The PDK used here is ASAP7 with modified .lib files: the timing, capacitance and power values were changed, while the .lef, .gds and wire RC files are unchanged. All results below are for the modified .lib, and differ from what the original PDK gives.

===== src/rtl/rom_loader_pkg.sv =====
// Shared definitions for the ROM-to-memory image loader: FSM encoding and the
// big-endian lane-to-bit mapping used to assemble words from ROM bytes.
package rom_loader_pkg;

    typedef enum logic [1:0] {
        StIdle,
        StFetch,
        StWrite,
        StDone
    } state_e;

    // Byte lane n of a word occupies bits [LaneNLsb +: 8]; lane 0 is the MSB.
    localparam int unsigned Lane0Lsb = 24;
    localparam int unsigned Lane1Lsb = 16;
    localparam int unsigned Lane2Lsb = 8;
    localparam int unsigned Lane3Lsb = 0;

    localparam logic [1:0] LastLane = 2'd3;

    function automatic logic [31:0] insert_byte(input logic [31:0] value,
                                                input logic [1:0]  lane,
                                                input logic [7:0]  data);
        logic [31:0] w_word;
        w_word = value;
        unique case (lane)
            2'd0:    w_word[Lane0Lsb +: 8] = data;
            2'd1:    w_word[Lane1Lsb +: 8] = data;
            2'd2:    w_word[Lane2Lsb +: 8] = data;
            default: w_word[Lane3Lsb +: 8] = data;
        endcase
        return w_word;
    endfunction

endpackage


===== src/rtl/rom_loader.sv =====
// Copies a byte-wide ROM image into word-wide memory as big-endian words, holding
// the CPU in reset until the last word has been acknowledged.
module rom_loader
    import rom_loader_pkg::*;
#(
    parameter logic [31:0] BASE_ADDRESS = 32'd0,
    parameter logic [31:0] MAX_BYTES    = 32'd65536
) (
    input  logic        clk,
    input  logic        reset,
    input  logic        start,
    output logic [31:0] rom_address,
    input  logic [7:0]  rom_byte,
    input  logic        rom_done,
    output logic [31:0] mem_address,
    output logic [31:0] mem_data,
    output logic        mem_write_req,
    input  logic        mem_write_ack,
    output logic        cpu_reset,
    output logic        busy,
    output logic        finished,
    output logic [31:0] word_count
);

    state_e      r_state;
    logic [31:0] r_rom_address;
    logic [31:0] r_mem_address;
    logic [31:0] r_buffer;
    logic        r_write_req;
    logic [31:0] r_word_count;
    logic        r_last;
    logic        r_busy;
    logic        r_finished;
    logic        r_cpu_reset;

    logic [1:0]  w_lane;
    logic        w_last_byte;

    assign w_lane      = r_rom_address[1:0];
    // The runaway guard ends the image exactly like rom_done would.
    assign w_last_byte = rom_done || (r_rom_address == MAX_BYTES - 32'd1);

    always_ff @(posedge clk or posedge reset) begin
        if (reset) begin
            r_state       <= StIdle;
            r_rom_address <= 32'd0;
            r_mem_address <= BASE_ADDRESS;
            r_buffer      <= 32'd0;
            r_write_req   <= 1'b0;
            r_word_count  <= 32'd0;
            r_last        <= 1'b0;
            r_busy        <= 1'b0;
            r_finished    <= 1'b0;
            r_cpu_reset   <= 1'b1;
        end else begin
            unique case (r_state)
                StIdle, StDone: begin
                    if (start) begin
                        r_state       <= StFetch;
                        r_rom_address <= 32'd0;
                        r_mem_address <= BASE_ADDRESS;
                        r_buffer      <= 32'd0;
                        r_word_count  <= 32'd0;
                        r_last        <= 1'b0;
                        r_busy        <= 1'b1;
                        r_finished    <= 1'b0;
                        r_cpu_reset   <= 1'b1;
                    end
                end
                StFetch: begin
                    r_buffer      <= insert_byte(r_buffer, w_lane, rom_byte);
                    r_rom_address <= r_rom_address + 32'd1;
                    if (w_lane == LastLane || w_last_byte) begin
                        r_state     <= StWrite;
                        r_write_req <= 1'b1;
                        r_last      <= w_last_byte;
                    end
                end
                StWrite: begin
                    if (mem_write_ack) begin
                        r_write_req   <= 1'b0;
                        r_word_count  <= r_word_count + 32'd1;
                        r_mem_address <= r_mem_address + 32'd1;
                        r_buffer      <= 32'd0;
                        if (r_last) begin
                            r_state     <= StDone;
                            r_busy      <= 1'b0;
                            r_finished  <= 1'b1;
                            r_cpu_reset <= 1'b0;
                        end else begin
                            r_state <= StFetch;
                        end
                    end
                end
                default: r_state <= StIdle;
            endcase
        end
    end

    assign rom_address   = r_rom_address;
    assign mem_address   = r_mem_address;
    assign mem_data      = r_buffer;
    assign mem_write_req = r_write_req;
    assign word_count    = r_word_count;
    assign busy          = r_busy;
    assign finished      = r_finished;
    assign cpu_reset     = r_cpu_reset;

endmodule


===== config.mk =====
export PLATFORM = asap7
export DESIGN_NAME = rom_loader
export DESIGN_NICKNAME = d
export VERILOG_FILES = /design/src/rtl/rom_loader_pkg.sv /design/src/rtl/rom_loader.sv
export SDC_FILE = /design/constraint.sdc
export NUM_CORES = 1
export LEC_CHECK = 0
export ABC_AREA = 0
export BUFFER_PORTS_ARGS = -buffer_cell BUFx2_ASAP7_75t_R
export CAP_MARGIN = 30
export CORE_MARGIN = 1.2
export CORE_UTILIZATION = 60
export CORNER = TC
export CTS_CLUSTER_SIZE = 20
export DETAILED_ROUTE_END_ITERATION = 8
export GPL_ROUTABILITY_DRIVEN = 0
export GPL_TIMING_DRIVEN = 0
export HOLD_SLACK_MARGIN = 2.0
export PLACE_DENSITY = 0.86
export SLEW_MARGIN = 20
export SYNTH_ARGS = -nofsm -noshare
export SYNTH_HDL_FRONTEND = slang
export SYNTH_SLANG_ARGS = --single-unit
export TC_NLDM_LIB_FILES = /design/modified/asap7sc7p5t_AO_RVT_TT_nldm_211120.lib /design/modified/asap7sc7p5t_INVBUF_RVT_TT_nldm_220122.lib /design/modified/asap7sc7p5t_OA_RVT_TT_nldm_211120.lib /design/modified/asap7sc7p5t_SIMPLE_RVT_TT_nldm_211120.lib /design/modified/asap7sc7p5t_SEQ_RVT_TT_nldm_220123.lib
export TNS_END_PERCENT = 1

===== constraint.sdc =====
# times in ps, capacitances in fF
create_clock -name clk -period 870 [get_ports clk]
set_clock_uncertainty 20 [all_clocks]
set_input_delay 130.5 -clock clk [delete_from_list [all_inputs] [get_ports clk]]
set_output_delay 130.5 -clock clk [all_outputs]
set_load 0.5 [all_outputs]

===== asap7_excerpts/config.mk =====
# From asap7/config.mk (excerpt)
# The design's config.mk overrides what is set with ?=.
export DONT_USE_CELLS          = *x1p*_ASAP7* *xp*_ASAP7*
export DONT_USE_CELLS          += SDF* ICG*
export PLACE_DENSITY ?= 0.60
export MIN_ROUTING_LAYER       ?= M2
export MIN_CLK_ROUTING_LAYER   ?= M4
export MAX_ROUTING_LAYER       ?= M7

===== asap7_excerpts/tech.lef =====
# From asap7/lef/asap7_tech_1x_201209.lef (excerpt)
LAYER M2
  TYPE ROUTING ;
  DIRECTION HORIZONTAL ;
  WIDTH 0.018 ;
  PITCH 0.045 0.036 ;
END M2
LAYER M3
  TYPE ROUTING ;
  DIRECTION VERTICAL ;
  PITCH 0.036 ;
  WIDTH 0.018 ;
END M3
LAYER M4
  TYPE ROUTING ;
  DIRECTION HORIZONTAL ;
  PITCH 0.048 ;
  WIDTH 0.024 ;
END M4
LAYER M5
  TYPE ROUTING ;
  DIRECTION VERTICAL ;
  PITCH 0.048 ;
  WIDTH 0.024 ;
END M5
LAYER M6
  TYPE ROUTING ;
  DIRECTION HORIZONTAL ;
  PITCH 0.064 ;
  WIDTH 0.032 ;
END M6
LAYER M7
  TYPE ROUTING ;
  DIRECTION VERTICAL ;
  PITCH 0.064 ;
  WIDTH 0.032 ;
  TYPE ROUTING ;
  DIRECTION VERTICAL ;
END M7
# From asap7/lef/asap7sc7p5t_28_R_1x_220121a.lef (excerpt)
SITE asap7sc7p5t
  CLASS CORE ;
  SIZE 0.054 BY 0.270 ;
END asap7sc7p5t

===== asap7_excerpts/setRC.tcl =====
# From asap7/setRC.tcl (excerpt)
# kohm/um and fF/um, for estimates until the routed wires are extracted.
set_layer_rc -layer M2 -resistance 4.62311E-02 -capacitance 1.84542E-01
set_layer_rc -layer M3 -resistance 3.63251E-02 -capacitance 1.53955E-01
set_layer_rc -layer M4 -resistance 2.03083E-02 -capacitance 1.89434E-01
set_layer_rc -layer M5 -resistance 1.93005E-02 -capacitance 1.71593E-01
set_layer_rc -layer M6 -resistance 1.18619E-02 -capacitance 1.76146E-01
set_layer_rc -layer M7 -resistance 1.25311E-02 -capacitance 1.47030E-01
set_wire_rc -signal -resistance 3.23151E-02 -capacitance 1.73323E-01
set_wire_rc -clock -resistance 5.13971E-02 -capacitance 1.44549E-01

===== asap7_excerpts/modified/cells.lib =====
/* modified .lib: these are not the original PDK's values */
/* An excerpt, not the whole library; the values are the modified ones that the flow read. It holds,
   for a selection of cell families, the type with the most instances after synthesis (run 1). It
   also covers part of the worst setup path after synthesis (run 1). Some of that path's arcs have
   their delay table, with only the index points near the path's slews and loads. Of an arc's
   conditions, only those that set its delay on the path are kept. The other tables are samples, cut
   to their first index points. All files have the units and conditions of the first. Other cells,
   attributes and tables are omitted. */
/* /design/modified/asap7sc7p5t_AO_RVT_TT_nldm_211120.lib (modified) */
library (asap7sc7p5t_AO_RVT_TT_nldm_211120) {
  delay_model : table_lookup;
  capacitive_load_unit (1,ff);
  leakage_power_unit : "1pW";
  time_unit : "1ps";
  voltage_unit : "1V";
  nom_voltage : 0.7;
  lu_table_template (delay_template_7x7_x1) {
    variable_1 : input_net_transition;
    variable_2 : total_output_net_capacitance;
  }
  cell (AO21x1_ASAP7_75t_R) {
    area : 0.08748;
    leakage_power () {
      value : 71.5865;
    }
    pin (Y) {
      direction : output;
      function : "(A1 * A2) + (B)";
      timing () {
        related_pin : "A1";
        timing_sense : positive_unate;
        timing_type : combinational;
        cell_rise (delay_template_7x7_x1) {
          index_1 ("5, 10, 20");
          index_2 ("0.72, 1.44");
          values ( \
            "13.6311, 16.3065", \
            "14.5368, 17.211", \
            "16.2006, 18.8775" \
          );
        }
      }
    }
    pin (A1) {
      direction : input;
      capacitance : 0.43926;
      rise_capacitance : 0.43926;
      fall_capacitance : 0.432508;
    }
    pin (A2) {
      direction : input;
      capacitance : 0.450316;
      rise_capacitance : 0.450316;
      fall_capacitance : 0.449992;
    }
    pin (B) {
      direction : input;
      capacitance : 0.450882;
      rise_capacitance : 0.445963;
      fall_capacitance : 0.450882;
    }
  }
}
/* /design/modified/asap7sc7p5t_INVBUF_RVT_TT_nldm_220122.lib (modified) */
library (asap7sc7p5t_INVBUF_RVT_TT_nldm_211120) {
  lu_table_template (delay_template_7x7_x1) {
    variable_1 : input_net_transition;
    variable_2 : total_output_net_capacitance;
  }
  power_lut_template (power_template_7x7_x1) {
    variable_1 : input_transition_time;
    variable_2 : total_output_net_capacitance;
  }
  cell (BUFx2_ASAP7_75t_R) {
    area : 0.0729;
    leakage_power () {
      value : 91.4054;
    }
    pin (Y) {
      direction : output;
      function : "A";
      timing () {
        related_pin : "A";
        timing_sense : positive_unate;
        timing_type : combinational;
        cell_fall (delay_template_7x7_x1) {
          index_1 ("5, 10, 20, 40, 80");
          index_2 ("5.76, 11.52");
          values ( \
            "23.0312, 31.3545", \
            "24.4998, 32.8234", \
            "27.5333, 35.9447", \
            "33.2869, 41.6441", \
            "41.3667, 49.8141" \
          );
        }
      }
    }
    pin (A) {
      direction : input;
      capacitance : 0.528936;
      rise_capacitance : 0.528936;
      fall_capacitance : 0.528888;
    }
  }
  cell (INVx1_ASAP7_75t_R) {
    area : 0.04374;
    leakage_power () {
      value : 36.8343;
    }
    pin (Y) {
      direction : output;
      function : "!A";
      timing () {
        related_pin : "A";
        timing_sense : negative_unate;
        timing_type : combinational;
        cell_fall (delay_template_7x7_x1) {
          index_1 ("5, 10, 20");
          index_2 ("0.72, 1.44");
          values ( \
            "3.72321, 5.20566", \
            "4.78207, 6.29895", \
            "6.26578, 8.29207" \
          );
        }
      }
      internal_power () {
        related_pin : "A";
        rise_power (power_template_7x7_x1) {
          index_1 ("5, 10, 20");
          index_2 ("0.72, 1.44, 2.88");
          values ( \
            "0.115497, 0.118519, 0.120561", \
            "0.110425, 0.113276, 0.114149", \
            "0.108647, 0.110449, 0.114031" \
          );
        }
      }
    }
    pin (A) {
      direction : input;
      capacitance : 0.409152;
      rise_capacitance : 0.409152;
      fall_capacitance : 0.408967;
    }
  }
}
/* /design/modified/asap7sc7p5t_OA_RVT_TT_nldm_211120.lib (modified) */
library (asap7sc7p5t_OA_RVT_TT_nldm_211120) {
  lu_table_template (delay_template_7x7_x1) {
    variable_1 : input_net_transition;
    variable_2 : total_output_net_capacitance;
  }
  power_lut_template (power_template_7x7_x1) {
    variable_1 : input_transition_time;
    variable_2 : total_output_net_capacitance;
  }
  cell (OA211x2_ASAP7_75t_R) {
    area : 0.11664;
    pin (Y) {
      direction : output;
      function : "(A1 * B * C) + (A2 * B * C)";
      timing () {
        related_pin : "B";
        timing_sense : positive_unate;
        timing_type : combinational;
        when : "(A1 * !A2 * C)";
        cell_rise (delay_template_7x7_x1) {
          index_1 ("10, 20");
          index_2 ("1.44, 2.88");
          values ( \
            "19.7117, 22.6111", \
            "21.386, 24.284" \
          );
        }
      }
    }
    pin (A1) {
      direction : input;
      capacitance : 0.488092;
      rise_capacitance : 0.483123;
      fall_capacitance : 0.488092;
    }
    pin (A2) {
      direction : input;
      capacitance : 0.516908;
      rise_capacitance : 0.516651;
      fall_capacitance : 0.516908;
    }
    pin (B) {
      direction : input;
      capacitance : 0.393812;
      rise_capacitance : 0.393812;
      fall_capacitance : 0.387549;
    }
    pin (C) {
      direction : input;
      capacitance : 0.404454;
      rise_capacitance : 0.404454;
      fall_capacitance : 0.395856;
    }
  }
  cell (OA21x2_ASAP7_75t_R) {
    area : 0.10206;
    pin (Y) {
      direction : output;
      function : "(A1 * B) + (A2 * B)";
      timing () {
        related_pin : "B";
        timing_sense : positive_unate;
        timing_type : combinational;
        when : "(A1 * !A2)";
        cell_fall (delay_template_7x7_x1) {
          index_1 ("10, 20, 40");
          index_2 ("2.88, 5.76");
          values ( \
            "15.1865, 18.7934", \
            "17.7047, 21.3256", \
            "22.045, 25.7301" \
          );
        }
      }
    }
    pin (A1) {
      direction : input;
      capacitance : 0.554684;
      rise_capacitance : 0.547145;
      fall_capacitance : 0.554684;
    }
    pin (A2) {
      direction : input;
      capacitance : 0.584891;
      rise_capacitance : 0.583924;
      fall_capacitance : 0.584891;
    }
    pin (B) {
      direction : input;
      capacitance : 0.572654;
      rise_capacitance : 0.572654;
      fall_capacitance : 0.565111;
    }
  }
  cell (OAI21x1_ASAP7_75t_R) {
    area : 0.11664;
    leakage_power () {
      value : 106.465;
    }
    pin (Y) {
      direction : output;
      function : "(!A1 * !A2) + (!B)";
      timing () {
        related_pin : "A1";
        timing_sense : negative_unate;
        timing_type : combinational;
        cell_rise (delay_template_7x7_x1) {
          index_1 ("20, 40");
          index_2 ("0.72, 1.44, 2.88");
          values ( \
            "10.4966, 12.6161, 16.614", \
            "13.6452, 16.4427, 21.2044" \
          );
        }
      }
      internal_power () {
        related_pin : "B";
        when : "(!A1 * A2)";
        rise_power (power_template_7x7_x1) {
          index_1 ("5, 10");
          index_2 ("0.72, 1.44");
          values ( \
            "0.438621, 0.443332", \
            "0.425844, 0.434377" \
          );
        }
      }
    }
    pin (A1) {
      direction : input;
      capacitance : 1.1124;
      rise_capacitance : 1.1124;
      fall_capacitance : 1.09705;
    }
    pin (A2) {
      direction : input;
      capacitance : 0.952497;
      rise_capacitance : 0.952497;
      fall_capacitance : 0.952422;
    }
    pin (B) {
      direction : input;
      capacitance : 1.25069;
      rise_capacitance : 1.24855;
      fall_capacitance : 1.25069;
    }
  }
}
/* /design/modified/asap7sc7p5t_SIMPLE_RVT_TT_nldm_211120.lib (modified) */
library (asap7sc7p5t_SIMPLE_RVT_TT_nldm_211120) {
  lu_table_template (delay_template_7x7_x1) {
    variable_1 : input_net_transition;
    variable_2 : total_output_net_capacitance;
  }
  cell (AND3x1_ASAP7_75t_R) {
    area : 0.08748;
    leakage_power () {
      value : 64.4864;
    }
    pin (Y) {
      direction : output;
      function : "(A * B * C)";
      timing () {
        related_pin : "A";
        timing_sense : positive_unate;
        timing_type : combinational;
        cell_rise (delay_template_7x7_x1) {
          index_1 ("5, 10, 20");
          index_2 ("0.72, 1.44");
          values ( \
            "18.3987, 21.5759", \
            "19.4872, 22.7041", \
            "21.8947, 25.0191" \
          );
        }
      }
    }
    pin (A) {
      direction : input;
      capacitance : 0.53078;
      rise_capacitance : 0.530192;
      fall_capacitance : 0.53078;
    }
    pin (B) {
      direction : input;
      capacitance : 0.497714;
      rise_capacitance : 0.497714;
      fall_capacitance : 0.486991;
    }
    pin (C) {
      direction : input;
      capacitance : 0.497061;
      rise_capacitance : 0.497061;
      fall_capacitance : 0.485349;
    }
  }
  cell (NAND2x1_ASAP7_75t_R) {
    area : 0.08748;
    leakage_power () {
      value : 41.056;
    }
    pin (Y) {
      direction : output;
      function : "(!A) + (!B)";
      timing () {
        related_pin : "A";
        timing_sense : negative_unate;
        timing_type : combinational;
        cell_rise (delay_template_7x7_x1) {
          index_1 ("5, 10, 20");
          index_2 ("0.72, 1.44, 2.88");
          values ( \
            "11.6224, 14.9423, 21.4175", \
            "13.5436, 16.9725, 23.4261", \
            "17.6408, 21.005, 27.5387" \
          );
        }
      }
    }
    pin (A) {
      direction : input;
      capacitance : 0.841656;
      rise_capacitance : 0.841656;
      fall_capacitance : 0.810875;
    }
    pin (B) {
      direction : input;
      capacitance : 0.841781;
      rise_capacitance : 0.840517;
      fall_capacitance : 0.841781;
    }
  }
  cell (NOR2x1_ASAP7_75t_R) {
    area : 0.08748;
    leakage_power () {
      value : 45.9552;
    }
    pin (Y) {
      direction : output;
      function : "(!A * !B)";
      timing () {
        related_pin : "A";
        timing_sense : negative_unate;
        timing_type : combinational;
        cell_rise (delay_template_7x7_x1) {
          index_1 ("5, 10");
          index_2 ("0.72, 1.44");
          values ( \
            "8.9263, 11.6247", \
            "10.3724, 13.0921" \
          );
        }
      }
    }
    pin (A) {
      direction : input;
      capacitance : 0.650884;
      rise_capacitance : 0.626433;
      fall_capacitance : 0.650884;
    }
    pin (B) {
      direction : input;
      capacitance : 0.661167;
      rise_capacitance : 0.661167;
      fall_capacitance : 0.659562;
    }
  }
  cell (OR2x2_ASAP7_75t_R) {
    area : 0.08748;
    pin (Y) {
      direction : output;
      function : "(A) + (B)";
      timing () {
        related_pin : "A";
        timing_sense : positive_unate;
        timing_type : combinational;
        cell_fall (delay_template_7x7_x1) {
          index_1 ("10, 20");
          index_2 ("1.44, 2.88, 5.76");
          values ( \
            "20.7199, 23.5956, 28.3753", \
            "22.9063, 25.7838, 30.5604" \
          );
        }
      }
    }
    pin (A) {
      direction : input;
      capacitance : 0.354702;
      rise_capacitance : 0.346821;
      fall_capacitance : 0.354702;
    }
    pin (B) {
      direction : input;
      capacitance : 0.364535;
      rise_capacitance : 0.364535;
      fall_capacitance : 0.363691;
    }
  }
  cell (OR3x1_ASAP7_75t_R) {
    area : 0.08748;
    leakage_power () {
      value : 52.3568;
    }
    pin (Y) {
      direction : output;
      function : "(A) + (B) + (C)";
    }
    pin (A) {
      direction : input;
      capacitance : 0.414056;
      rise_capacitance : 0.414056;
      fall_capacitance : 0.412588;
    }
    pin (B) {
      direction : input;
      capacitance : 0.387143;
      rise_capacitance : 0.37922;
      fall_capacitance : 0.387143;
    }
    pin (C) {
      direction : input;
      capacitance : 0.387344;
      rise_capacitance : 0.378681;
      fall_capacitance : 0.387344;
    }
  }
  cell (OR5x1_ASAP7_75t_R) {
    area : 0.11664;
    pin (Y) {
      direction : output;
      function : "(A) + (B) + (C) + (D) + (E)";
      timing () {
        related_pin : "E";
        timing_sense : positive_unate;
        timing_type : combinational;
        cell_fall (delay_template_7x7_x1) {
          index_1 ("5, 10");
          index_2 ("0.72, 1.44");
          values ( \
            "38.1597, 41.9881", \
            "39.0853, 42.8828" \
          );
        }
      }
    }
    pin (A) {
      direction : input;
      capacitance : 0.361663;
      rise_capacitance : 0.361663;
      fall_capacitance : 0.360708;
    }
    pin (B) {
      direction : input;
      capacitance : 0.328767;
      rise_capacitance : 0.320709;
      fall_capacitance : 0.328767;
    }
    pin (C) {
      direction : input;
      capacitance : 0.327604;
      rise_capacitance : 0.319315;
      fall_capacitance : 0.327604;
    }
    pin (D) {
      direction : input;
      capacitance : 0.328045;
      rise_capacitance : 0.319929;
      fall_capacitance : 0.328045;
    }
    pin (E) {
      direction : input;
      capacitance : 0.354161;
      rise_capacitance : 0.345456;
      fall_capacitance : 0.354161;
    }
  }
  cell (TIEHIx1_ASAP7_75t_R) {
    area : 0.04374;
    leakage_power () {
      value : 0.36827;
    }
    pin (H) {
      direction : output;
      function : "1";
    }
  }
  cell (XNOR2x2_ASAP7_75t_R) {
    area : 0.16038;
    leakage_power () {
      value : 172.672;
    }
    pin (Y) {
      direction : output;
      function : "(A * B) + (!A * !B)";
      timing () {
        related_pin : "A";
        timing_sense : positive_unate;
        timing_type : combinational;
        when : "B";
        cell_rise (delay_template_7x7_x1) {
          index_1 ("5, 10, 20");
          index_2 ("1.44, 2.88, 5.76");
          values ( \
            "20.5566, 24.0258, 29.9835", \
            "21.6404, 25.1092, 31.0681", \
            "23.7508, 27.2081, 33.1448" \
          );
        }
      }
    }
    pin (A) {
      direction : input;
      capacitance : 0.671132;
      rise_capacitance : 0.668191;
      fall_capacitance : 0.671132;
    }
    pin (B) {
      direction : input;
      capacitance : 0.64884;
      rise_capacitance : 0.64884;
      fall_capacitance : 0.576681;
    }
  }
}
/* /design/modified/asap7sc7p5t_SEQ_RVT_TT_nldm_220123.lib (modified) */
library (asap7sc7p5t_SEQ_RVT_TT_nldm_220123) {
  lu_table_template (delay_template_7x7) {
    variable_1 : input_net_transition;
    variable_2 : total_output_net_capacitance;
  }
  power_lut_template (passive_power_template_7x1) {
    variable_1 : input_transition_time;
  }
  cell (DFFASRHQNx1_ASAP7_75t_R) {
    area : 0.37908;
    leakage_power () {
      value : 173.133;
    }
    pin (QN) {
      direction : output;
      function : "IQN";
      timing () {
        related_pin : "CLK";
        timing_sense : non_unate;
        timing_type : rising_edge;
        cell_rise (delay_template_7x7) {
          index_1 ("5, 10");
          index_2 ("0.72, 1.44");
          values ( \
            "49.2346, 54.2137", \
            "50.8903, 55.8678" \
          );
        }
      }
    }
    pin (CLK) {
      direction : input;
      capacitance : 0.342545;
      rise_capacitance : 0.342545;
      fall_capacitance : 0.341211;
      internal_power () {
        when : "(!D * !RESETN * !SETN * !QN)";
        rise_power (passive_power_template_7x1) {
          index_1 ("5, 10, 20");
          values ( \
            "0.272354, 0.26939, 0.264413" \
          );
        }
      }
    }
    pin (D) {
      direction : input;
      capacitance : 0.415642;
      rise_capacitance : 0.415642;
      fall_capacitance : 0.413479;
    }
    pin (RESETN) {
      direction : input;
      capacitance : 0.547445;
      rise_capacitance : 0.547445;
      fall_capacitance : 0.54562;
    }
    pin (SETN) {
      direction : input;
      capacitance : 0.798793;
      rise_capacitance : 0.797158;
      fall_capacitance : 0.798793;
    }
    ff (IQN,IQNN) {
      clear : "!SETN";
      clocked_on : "CLK";
      next_state : "!D";
      preset : "!RESETN";
    }
  }
}

The following results are with the modified .lib, not the original.
# Cells and area after synthesis (run 1), for the excerpt's cell types
[synth_cell_usage]
columns = ["cell_type", "count", "area_um2"]
rows = [
  ["INVx1", 139, 6.080],
  ["DFFASRHQNx1", 135, 51.176],
  ["AO21x1", 58, 5.074],
  ["NOR2x1", 49, 4.287],
  ["AND3x1", 47, 4.112],
  ["OAI21x1", 46, 5.365],
  ["OR3x1", 46, 4.024],
  ["BUFx2", 35, 2.552],
  ["OR2x2", 21, 1.837],
  ["NAND2x1", 20, 1.750],
  ["XNOR2x2", 19, 3.047],
  ["OA21x2", 19, 1.939],
  ["OA211x2", 16, 1.866],
  ["OR5x1", 13, 1.516],
  ["TIEHIx1", 1, 0.044],
  ["other types (11)", 89, 9.317],
  ["total", 753, 103.985],
]

# Slew, load and delay along the worst setup path after synthesis (run 1)
# OpenSTA, ideal clock, no wires.
[synth_path_start]
path_type = "input port to flip-flop"
input_arrival_ps = 130.5
[synth_arcs]
columns = ["cell_type", "pins", "edges", "input_transition_ps", "fanout", "load_fF", "cell_delay_ps"]
rows = [
  ["INVx1", "A to Y", "rise to fall", 0.0, 3, 1.33, 3.9],
  ["OR5x1", "E to Y", "fall to fall", 6.2, 1, 0.57, 37.6],
  ["OA21x2", "B to Y", "fall to fall", 12.7, 10, 4.03, 17.3],
  ["OR2x2", "A to Y", "fall to fall", 13.9, 1, 0.53, 19.8],
  ["BUFx2", "A to Y", "fall to fall", 6.9, 7, 6.26, 24.3],
  ["BUFx2", "A to Y", "fall to fall", 21.7, 10, 7.11, 30.0],
  ["OAI21x1", "A1 to Y", "fall to rise", 24.2, 1, 0.39, 10.1],
  ["OA211x2", "B to Y", "rise to rise", 10.9, 1, 0.42, 17.8],
]
[synth_capture]
arrival_ps = 291.2
required_time_ps = 832.2
slack_ps = 541.0

The following results are with the modified .lib, not the original.
==> run summary, run 1 <==
The flow ran to the end, and the final reports show no timing, DRC or antenna violations. The overall overflow remaining after global route came out at 0. The max-slew violation total from the final report is 0. The relative max-transition margin is 0.548. TritonCTS built the clock tree. The power density of the placed cells is 4610 nW/um^2. The number of detailed-routing iterations run before antenna repair is 4. The number of inserted filler cells in the final layout is 880.

The worst-case reg-to-reg path depth came out at 7. The final hold violation count is 0. The synthesized design contains 135 register bits.

The count of endpoints failing setup in the final report came out at 0. Clock tree synthesis found a total of 135 sinks. Of the total power, the clock network draws 0.301. The startpoint of the most critical register-to-register path is rom_address[11]$_DFFE_PP0P_.

DFFASRHQNx1 takes more of the synthesized area than any other cell. Setup repair after global routing left no endpoint under its margin. Entering global routing, the biggest net connects 69 pins. The antenna diode count came out at 0.

The H-tree depth is 4. The worst register-to-register path has a setup slack of 532 ps. At the worst endpoint, the required time is 901 ps. The CTS buffer count is 17. The die extent in y is 15.6 um. The xor and xnor fraction of the mapped netlist area is 0.0293.

The number of standard cells after synthesis is 753. The die width is 15.6 um. The adder-cell share of the synthesized area is 0. The cell sitting at the root of the clock tree is a BUFx4. The number of input and output port buffers inserted is 144. The final cell count without fillers came out at 1160. For this configuration, the core starts out at a cell density of 0.611.

The number of nets with antenna violations after detailed routing is 0. The startpoint identified for the worst hold timing path is cpu_reset$_DFFE_PP1P_. The end point of the most critical hold path is cpu_reset$_DFFE_PP1P_.

The critical-path maximum fanout is 10. The share of the synthesized area in the top cell type came out at 0.492. The cell leakage power is 63.8 nW.

The maximum clock rate came out at 2960 MHz. Adding up every negative setup slack in the final design gives 0 ps. Counting instances in the post-synthesis netlist gives the leading cell types as INVx1, DFFASRHQNx1, AO21x1, NOR2x1, AND3x1. The final-stage net count is 1064. The M2 layer wirelength in the final routing is 783 um. The net switching fraction of the power is 0.349. By area the synthesized netlist is led by DFFASRHQNx1, INVx1, OAI21x1, AO21x1, NOR2x1. Along the worst hold path, the cell count comes to 1. The fraction of the mapped netlist area in simple logic gates is 0.237. The row count came out at 48.

The flip-flop and latch area is 51.2 sq um. The wire length on M3 came out at 1070 um. The worst-skew pair later-pin latency came out at 70 ps.

By instance count, the leading cell after synthesis is INVx1. The total of hold buffers inserted after clock tree synthesis is 0. Gates resized during post-CTS repair numbered 0. The mean number of vias per cell came out at 6.91. The number of primary I/O pins is 145.

The count of unique library cells instantiated by Yosys is 26. The min-delay analysis places its worst path in the category register to register. The count of unresolved DRC violations after routing is 0. The area fraction in compound gates after synthesis came out at 0.157. The worst setup path is captured at a register. The worst setup path is of the register to register kind. The netlist area before placement came out at 104 sq um. The worst vdd rail ir drop is 0.00189 V.

The clock period could shrink to 338 ps. The synthesized area per cell came out at 0.138 sq um. The cell-internal power is 0.388 mW. The starting DRC count in detailed routing is 281. Dividing the detail-routed wire length by the instance count gives 1.90 um.

The power dissipated by switching net loads came out at 0.208 mW. The post-CTS clock slew at the launch and capture registers of the worst setup and hold paths came out at 13 ps. In the final layout, the multi-input gates occupy 44.0 sq um. Wires add up to 2200 um. Once the clock tree was built, the setup fixing pass inserted 0 buffers. The number of global-route vias before repair came out at 7222. The max capacitance violation total came out at 0. The placed wire-length estimate is 1620 um.

The signed area change from the synthesized netlist to the final layout came out at 24.4%. The final route contains 8018 vias. The register share of total power came out at 0.281. The share of cells above drive strength 1 is 0.294. In the finished design, the share of the clock period the worst path needs comes to 0.388. The core footprint is 170 sq um. After detailed placement, the design holds a cell count of 1128. At the pin with the least slew margin, the transition time is 145 ps. The proportion of register bits with asynchronous set or reset after synthesis came out at 1.00.

The all-layer global routing usage is 0.111. STA classifies the critical path startpoint as a register. The detailed-routed wire length on M4 is 279 um.

After synthesis, the largest family of logic cells by area is simple AND/OR/NAND/NOR gates. For this run, the number of Yosys warnings is 1. The most used flip-flop cell after synthesis is DFFASRHQNx1. The global-route wire length before repair is 3570 um. In this run the critical register-to-register path is captured at rom_address[23]$_DFFE_PP0P_. The endpoint arrival time on the critical path came out at 369 ps. The die covers 242 sq um. The sequential-to-total area share from yosys stat is 0.492. The combinational cell fraction of total power is 0.418. The number of buffers on the longest clock path came out at 2.
-- flip-flops by register name, summed over array words and instances, names as in the netlist --
name           count
word_count        32
mem_data          32
mem_write_req      1
finished           1
busy               1
cpu_reset          1
rom_address       32
mem_address       32
r_state            2
r_last             1
-- placed cells by master, fill, tap and decap left out, types with 40 or more instances in the layout --
cell type / count
NOR2x1: 49
AO21x1: 58
BUFx2: 179
DFFASRHQNx1: 135
TIEHIx1: 135
INVx1: 138
OR4x1: 40
OR3x1: 46
OAI21x1: 46
AND3x1: 47
-- power groups by stage --
stage | clock, mW | combinational [mW] | sequential (mW)
after CTS | 0.180 | 0.250 | 0.167
after global routing | 0.186 | 0.262 | 0.169
after floorplan | 0 | 0.192 | 0.166
after global placement | 0 | 0.246 | 0.169
final | 0.180 | 0.249 | 0.167
after detailed placement | 0 | 0.249 | 0.169
-- critical path, stage by stage, from the launching register on --
cell and delay [ps]:
DFFASRHQNx1 73, OR4x1 35, OR5x1 44, OR3x1 30
BUFx6f 19, OR5x1 45, OR4x1 38, NAND2x2 12
-- layer usage --
layer  share of wire  track usage  up-vias
M1                 -            -     2960
M2              0.36        0.271     4356
M3              0.49        0.213      610
M4              0.13       0.0377       92
M5             0.029       0.0278        0
M6                 0            0        0
M7                 0            0        -
-- worst max-delay path by stage --
| stage | slack, ps | depth (start not counted) | start | endpoint |
|---|---|---|---|---|
| after CTS | 535 | 7 | rom_address[11]$_DFFE_PP0P_ | rom_address[23]$_DFFE_PP0P_ |
| after detailed placement | 509 | 7 | start | rom_address[15]$_DFFE_PP0P_ |
| after global routing | 527 | 7 | rom_address[11]$_DFFE_PP0P_ | rom_address[23]$_DFFE_PP0P_ |
| final | 532 | 7 | rom_address[11]$_DFFE_PP0P_ | rom_address[23]$_DFFE_PP0P_ |
| after floorplan | 486 | 1 | reset | cpu_reset$_DFFE_PP1P_ |
| after global placement | 398 | 2 | reset | cpu_reset$_DFFE_PP1P_ |
-- stage by stage --
stage | worst slack [ps] | hold WS (ps) | power, mW | utilization | area (sq um)
2_1_floorplan | 486 | 28.2 | 0.359 | - | 110
5_1_grt | 527 | 33.9 | 0.617 | 0.760 | 129
4_1_cts | 535 | 32.9 | 0.597 | 0.760 | 129
6_report | 532 | 33.7 | 0.596 | 0.760 | 129
3_3_place_gp | 398 | 32.6 | 0.415 | 0.724 | 123
3_5_place_dp | 509 | 33.2 | 0.418 | 0.727 | 124
-- logic make-up (layout without fill, tap and decap cells) --
family                 count (synthesis)  in the layout
AO/OA/AOI/OAI                        156            156
XOR/XNOR                              19             19
buffers and inverters                175            352
flip-flops                           135            135
other                                  1            135
AND/OR/NAND/NOR                      267            267
-- final cells by class --
class / count / share of cell area
Clock buffer: 20 / 0.0287
Sequential cell: 135 / 0.396
Timing Repair Buffer: 145 / 0.0846
Inverter: 139 / 0.0472
Tap cell: 96 / 0.0216
Multi-Input combinational cell: 442 / 0.340
Clock inverter: 12 / 0.0154
Tie cell: 135 / 0.0457
Buffer: 36 / 0.0209
No activity file was read; power rests on OpenSTA's default activity.
==> run 2: changes to the inputs <==
- CORE_UTILIZATION: 60 -> 51
- PLACE_DENSITY: 0.86 -> 0.78
- clock period: 870 -> 300 ps (I/O delays scaled with it)
The following results are with the modified .lib, not the original.
==> run summary, run 2 (synthesis gave the netlist of run 1 again) <==
The fraction of M3 tracks used by global routing came out at 0.205 (-0.00809). The worst path required time was 330 ps (-571 ps). The placed standard-cell area is 124 sq um (+0.19%). The row count came to 52 (+8.3%). The number of input and output port buffers inserted came out at 144 (unchanged). The worst-skew pair later-pin latency came to 70 ps (about the same). The number of global-route vias before repair came out at 7411 (+2.6%). The CTS buffer count is 17 (unchanged). The path class of the tightest hold or removal check is input pin to register. The final reports fail on setup timing. The cell area after layout is 132 sq um (+1.9%). The endpoint arrival time on the critical path was 348 ps (-20 ps).

The final-stage net count came out at 1091 (+2.5%). The placed wire-length estimate is 1690 um (+4.2%). The final-layout setup total negative slack came to -89.2 ps (-89.2 ps). M2 is the most crowded layer.

The global-route wire length before repair is 3730 um (+4.7%). The sum of routed wire length over all layers came out at 2340 um (+6.2%). The H-tree depth is 4 (unchanged). The power density of the placed cells is 13400 nW/um^2 (+190%).

The mean number of vias per cell was 6.77 (-2.1%). The overall overflow remaining after global route is 0 (unchanged). The critical path in this run is classified as register to register. The final hold violation count is 0 (unchanged). The share of cells above drive strength 1 is 0.313 (+0.0193). The starting DRC count in detailed routing is 176 (-37%). The number of nets with antenna violations after detailed routing is 0 (unchanged). The minimum period implied by the final worst setup slack came out at 318 ps (-19.5 ps). The worst vdd rail ir drop came out at 0.00594 V (+210%). The share of the clock period used by the worst path is 1.06 (+0.672). The core footprint came out at 199 sq um (+17%). The number of buffers on the longest clock path is 2 (unchanged). The M4 layer usage reported by global route is 0.0286 (-0.00906). The all-layer global routing usage was 0.102 (-0.00979).

The kind of capture point of the worst setup path is a register. Clock tree synthesis selected as its root buffer the cell BUFx4. The count of endpoints failing setup in the final report is 9 (+9).

The CTS sink count came out at 135 (unchanged). The number of inserted filler cells in the final layout was 1111 (+26%). The final critical-path setup slack is -18.2 ps (-550 ps). The relative max-transition margin is 0.671 (+0.123).

The initial standard-cell utilization of the core came out at 0.521 (-0.0900). The overall via count from detail_route is 8089 (+0.89%). The leading cell type in the layout, fill and taps excluded is BUFx2. The post-CTS clock slew at the launch and capture registers of the worst setup and hold paths is 13 ps (about the same). The M2 layer usage reported by global route came out at 0.243 (-0.0285). The max-slew violation total from the final report came to 0 (unchanged). Setup repair after global routing could not meet its margin everywhere. The cell leakage power is 66.1 nW (+3.7%).

The antenna diode count came to 0 (unchanged). The max capacitance violation total is 0 (unchanged). The type of origin of the critical path is a register. The TritonCTS clock tree is done. The multi-input combinational cell area is 44.0 sq um (+0.13%). The count of unresolved DRC violations after routing was 0 (unchanged). The number of detailed-routing iterations run before antenna repair was 4 (unchanged). The flow ran to the end, but the final reports show violations. Relative to the synthesized area, the layout overhead comes to 26.7%. The top cell types in the final layout, fill and taps aside, are BUFx2, INVx1, DFFASRHQNx1, TIEHIx1, AO21x1. The maximum clock rate is 3140 MHz (+6.1%).

The flip-flop and latch area came out at 51.2 sq um (unchanged). The slew at the pin closest to its max-slew limit is 105 ps (-39.3 ps). The maximum number of pins on one net before global-route repair was 74 (+7.2%). The die extent in y is 16.7 um (+7.2%). The final cell count without fillers was 1195 (+3.0%). The critical-path maximum fanout is 10 (unchanged). The number of primary I/O pins is 145 (unchanged). The placement-stage worst setup slack came out at -22.4 ps (-531 ps). The detail-routed net length per standard cell came to 1.95 um (+3.1%). The total die area is 278 sq um (+15%). The number of instances in the placed design is 1136 (+0.71%).

The die width is 16.7 um (+7.2%).
==> run 2: cell count changes in the layout (fill, tap and decap cells not counted), moves of 2 or more <==
cell          delta
INVx4            -2
INVx5            +2
CKINVDCx5p33     -2
BUFx3           +16
BUFx2           +10
==> run 2: routing by layer <==
metal  vias to the layer above  wire [um]
M1                        3014          -
M2                        4455        885
M3                         536       1160
M4                          84        238
M5                           0         54
M6                           0          0
M7                           -          0
==> run 2: through the flow <==
stage / util / power [mW] / hold slack (ps)
after CTS: 0.660 / 1.76 / 2.76
after global routing: 0.661 / 1.83 / 2.16
after floorplan: - / 1.04 / 28.2
after global placement: 0.619 / 1.21 / 30.0
final: 0.661 / 1.76 / 3.61
after detailed placement: 0.621 / 1.22 / 30.5
==> run 2: timing repair <==
item,4_1_cts,5_1_grt
hold buffers,18,1
setup buffers,8,0
pin swaps,9,8
endpoints found under the setup margin,54,56
hold endpoints to repair,98,2
resized for setup,7,6
==> run 2: path summary, 6_finish.rpt <==
check / startpoint / to / slack, ps / depth (start not counted)
setup / recovery: rom_address[10]$_DFFE_PP0P_ / rom_address[22]$_DFFE_PP0P_ / -18 / 8
hold reg to reg: cpu_reset$_DFFE_PP1P_ / cpu_reset$_DFFE_PP1P_ / 30 / 1
max in group asynchronous: reset / mem_write_req$_DFFE_PP0P_ / 167 / 6
hold / removal: rom_byte[6] / mem_data[22]$_DFFE_PP0P_ / 4 / 4
setup reg to reg: rom_address[10]$_DFFE_PP0P_ / rom_address[22]$_DFFE_PP0P_ / -18 / 8
min in group asynchronous: reset / mem_address[5]$_DFFE_PP0P_ / 10 / 5
==> run 2: worst max-delay path, cell delays in order, from the launching register on <==
cell and delay (ps):
DFFASRHQNx1 68, OR4x1 34, OR5x1 36, OR3x1 29, BUFx6f 19, OR5x1 41
BUFx3 18, OR3x1 26, OAI21x1 5
==> run 2: power breakdown <==
| part | switching, mW | internal, mW |
|---|---|---|
| clock | 0.193 | 0.336 |
| combinational | 0.383 | 0.374 |
| sequential | 0.0381 | 0.441 |
| total | 0.614 | 1.15 |
==> run 2: cell type report <==
cell class	instances	share of cell area
sequential	135	0.388
buffer	36	0.0219
timing repair buffer	172	0.0988
clock inverter	11	0.0132
tap	104	0.0230
tie	135	0.0448
clock buffer	21	0.0291
inverter	139	0.0465
multi-input combinational	442	0.334
==> run 3: changes to the inputs <==
- REMOVE_ABC_BUFFERS: unset -> 1
- SLEW_MARGIN: 20 -> unset
The following results are with the modified .lib, not the original.
==> run summary, run 3 (synthesis gave the netlist of run 1 again) <==
The starting DRC count in detailed routing was 173 (-1.7%). The min-delay analysis places its worst path in the category input pin to async pin. The number of input and output port buffers inserted is 144 (unchanged).

The mean number of vias per cell came to 6.78 (+0.21%). The initial standard-cell utilization of the core came to 0.521 (unchanged). The count of endpoints failing setup in the final report came out at 7 (-2). The slowest stage of the critical path is the DFFASRHQNx1 cell. The row count came out at 52 (unchanged).

The power dissipated by switching net loads came out at 0.585 mW (-4.8%). The post-route total power is 1.74 mW (-1.5%). Clock tree synthesis selected as its root buffer the cell BUFx4.

The overall overflow remaining after global route came out at 0 (unchanged). The detail-routed net length per standard cell came to 1.90 um (-3.0%). The overall via count from detail_route is 7991 (-1.2%). The global-route wire length before repair came to 3570 um (-4.4%). The library cell used most frequently in the layout, excluding fill and tap cells, is BUFx2. The number of buffers on the longest clock path came out at 2 (unchanged). In the layout the commonest cells are BUFx2, INVx1, DFFASRHQNx1, TIEHIx1, AO21x1. The combinational cell fraction of total power is 0.423 (-0.006).

The slew at the pin closest to its max-slew limit came out at 126 ps (+21.2 ps). The core footprint came out at 199 sq um (unchanged). The critical-path maximum fanout is 6 (-4).

The cell leakage power is 65.6 nW (-0.84%). The power density of the placed cells came out at 13300 nW/um^2 (-0.84%). The count of unresolved DRC violations after routing is 0 (unchanged).

The final hold violation count is 0 (unchanged). The CTS sink count is 135 (unchanged). The clock share of power came out at 0.300 (about the same). The signal on the critical path passes through OR4x1 > OR5x1 > OR3x2 > OR5x1 > OR4x1 > NAND2x2. The sum of routed wire length over all layers is 2230 um (-4.4%). The maximum single-stage delay on the critical path came out at 64 ps (-4 ps). The share of cells above drive strength 1 is 0.304 (-0.00994). The worst-skew pair later-pin latency is 69 ps (about the same). The all-layer global routing usage came out at 0.0965 (-0.00524). The die extent in y was 16.7 um (unchanged). The kind of capture point of the worst setup path is a register. The share of the clock period used by the worst path was 1.02 (-0.0404). The register-to-register path setup slack is -6 ps (+12 ps). The maximum number of pins on one net before global-route repair came out at 64 (-14%).

The final critical-path setup slack came out at -6.03 ps (+12.1 ps). The final-layout setup total negative slack is -26.3 ps (+62.9 ps). Setup repair after global routing could not meet its margin everywhere. TritonCTS built the clock tree. The cell-internal power is 1.15 mW (+0.22%).

The number of nets with antenna violations after detailed routing came out at 0 (unchanged). The die width came out at 16.7 um (unchanged). The post-CTS clock slew at the launch and capture registers of the worst setup and hold paths is 12 ps (about the same). The number of global-route vias before repair came out at 7288 (-1.7%).

The placed wire-length estimate is 1550 um (-8.3%). The worst path required time came out at 329 ps (about the same). The max-slew violation total from the final report came to 0 (unchanged). The number of primary I/O pins came out at 145 (unchanged). The register share of total power is 0.277 (+0.006). The CTS buffer count is 17 (unchanged).

The checks that failed: setup timing. Grouping stages by cell kind, the critical path spends the most delay in simple AND/OR/NAND/NOR gates. The flow ran to the end, but the final reports show violations.

The final-stage net count came out at 1076 (-1.4%). The count of buffering cells on the critical path with inverters included came out at 0 (-2). The signed area change from the synthesized netlist to the final layout is 25.8%.

The relative max-transition margin was 0.605 (-0.0662). The smallest hold slack came out at 5.34 ps (+1.73 ps). The type of the worst setup path is register to register. The minimum period implied by the final worst setup slack came out at 306 ps (-12.1 ps).

The endpoint arrival time on the critical path came to 335 ps (-13 ps). The maximum clock rate came out at 3270 MHz (+4.0%). The net switching fraction of the power came out at 0.337 (-0.0116).

The max capacitance violation total is 0 (unchanged). The worst vdd rail ir drop was 0.00723 V (+22%). The worst setup path is launched from a register. The total die area was 278 sq um (unchanged). The antenna diode count came out at 0 (unchanged). The number of detailed-routing iterations run before antenna repair came out at 4 (unchanged). The H-tree depth came out at 4 (unchanged).
## run 3: cell count changes in the layout (fill, tap and decap cells not counted), sizes merged
cell	change
BUF	-14
CKINVDC	-2
INV	-3
NAND2	+1
OR3	+1
## run 3: what timing repair did
item | in CTS | in global routing
setup endpoints to repair | 126 | 19
setup buffers | 13 | 6
gates resized for setup | 6 | 4
gates cloned | 2 | 0
pin swaps | 13 | 8
endpoints found under the hold margin | 171 | 1
hold buffers | 20 | 1
## run 3: metrics by stage
| step | area, sq um | std cells | setup slack, ps | utilization |
|---|---|---|---|---|
| final | 131 | 1178 | -6.03 | 0.656 |
| after global routing | 131 | 1178 | -13.1 | 0.656 |
| after CTS | 130 | 1171 | -7.59 | 0.653 |
| after detailed placement | 122 | 1106 | -211 | 0.613 |
| after global placement | 121 | 1099 | -371 | 0.605 |
| after floorplan | 107 | 851 | -220 | - |
## run 3: per-layer routing
layer  global-route usage  routed length, um  vias to the layer above
M5                 0.0267                 65                        0
M2                  0.226                827                     4422
M6                      0                  0                        0
M1                      -                  -                     2985
M7                      0                  0                        -
M3                  0.194               1130                      500
M4                 0.0260                210                       84
## run 3: worst min-delay path, cell delays in order
cell and delay (ps):
BUFx2 13, BUFx2 14, BUFx2 15, INVx2 8
BUFx24 23
## run 3: final timing paths
path,startpoint,to,cells after the start
worst max-delay path,rom_address[13]$_DFFE_PP0P_,rom_address[23]$_DFFE_PP0P_,6
worst min-delay path,reset,mem_data[25]$_DFFE_PP0P_,5
worst max register to register,rom_address[13]$_DFFE_PP0P_,rom_address[23]$_DFFE_PP0P_,6
worst min register to register,cpu_reset$_DFFE_PP1P_,cpu_reset$_DFFE_PP1P_,1
max in group asynchronous,reset,cpu_reset$_DFFE_PP1P_,5
min in group clk,rom_byte[6],mem_data[22]$_DFFE_PP0P_,4
## run 3: power by group through the flow
stage | clock, mW | sequential, mW | combinational, mW
after floorplan | 0 | 0.489 | 0.475
after global placement | 0 | 0.497 | 0.588
after detailed placement | 0 | 0.500 | 0.671
after CTS | 0.525 | 0.481 | 0.735
after global routing | 0.542 | 0.485 | 0.772
final | 0.521 | 0.481 | 0.735
## run 3: area by class of cell
cell class	count	area (sq um)
clock buffer	24	4.18
clock inverter	6	0.671
fill	1107	68.6
inverter	139	6.14
multi-input combinational	444	44.4
sequential	135	51.2
tap	104	3.03
tie	135	5.90
timing repair buffer	191	15.3
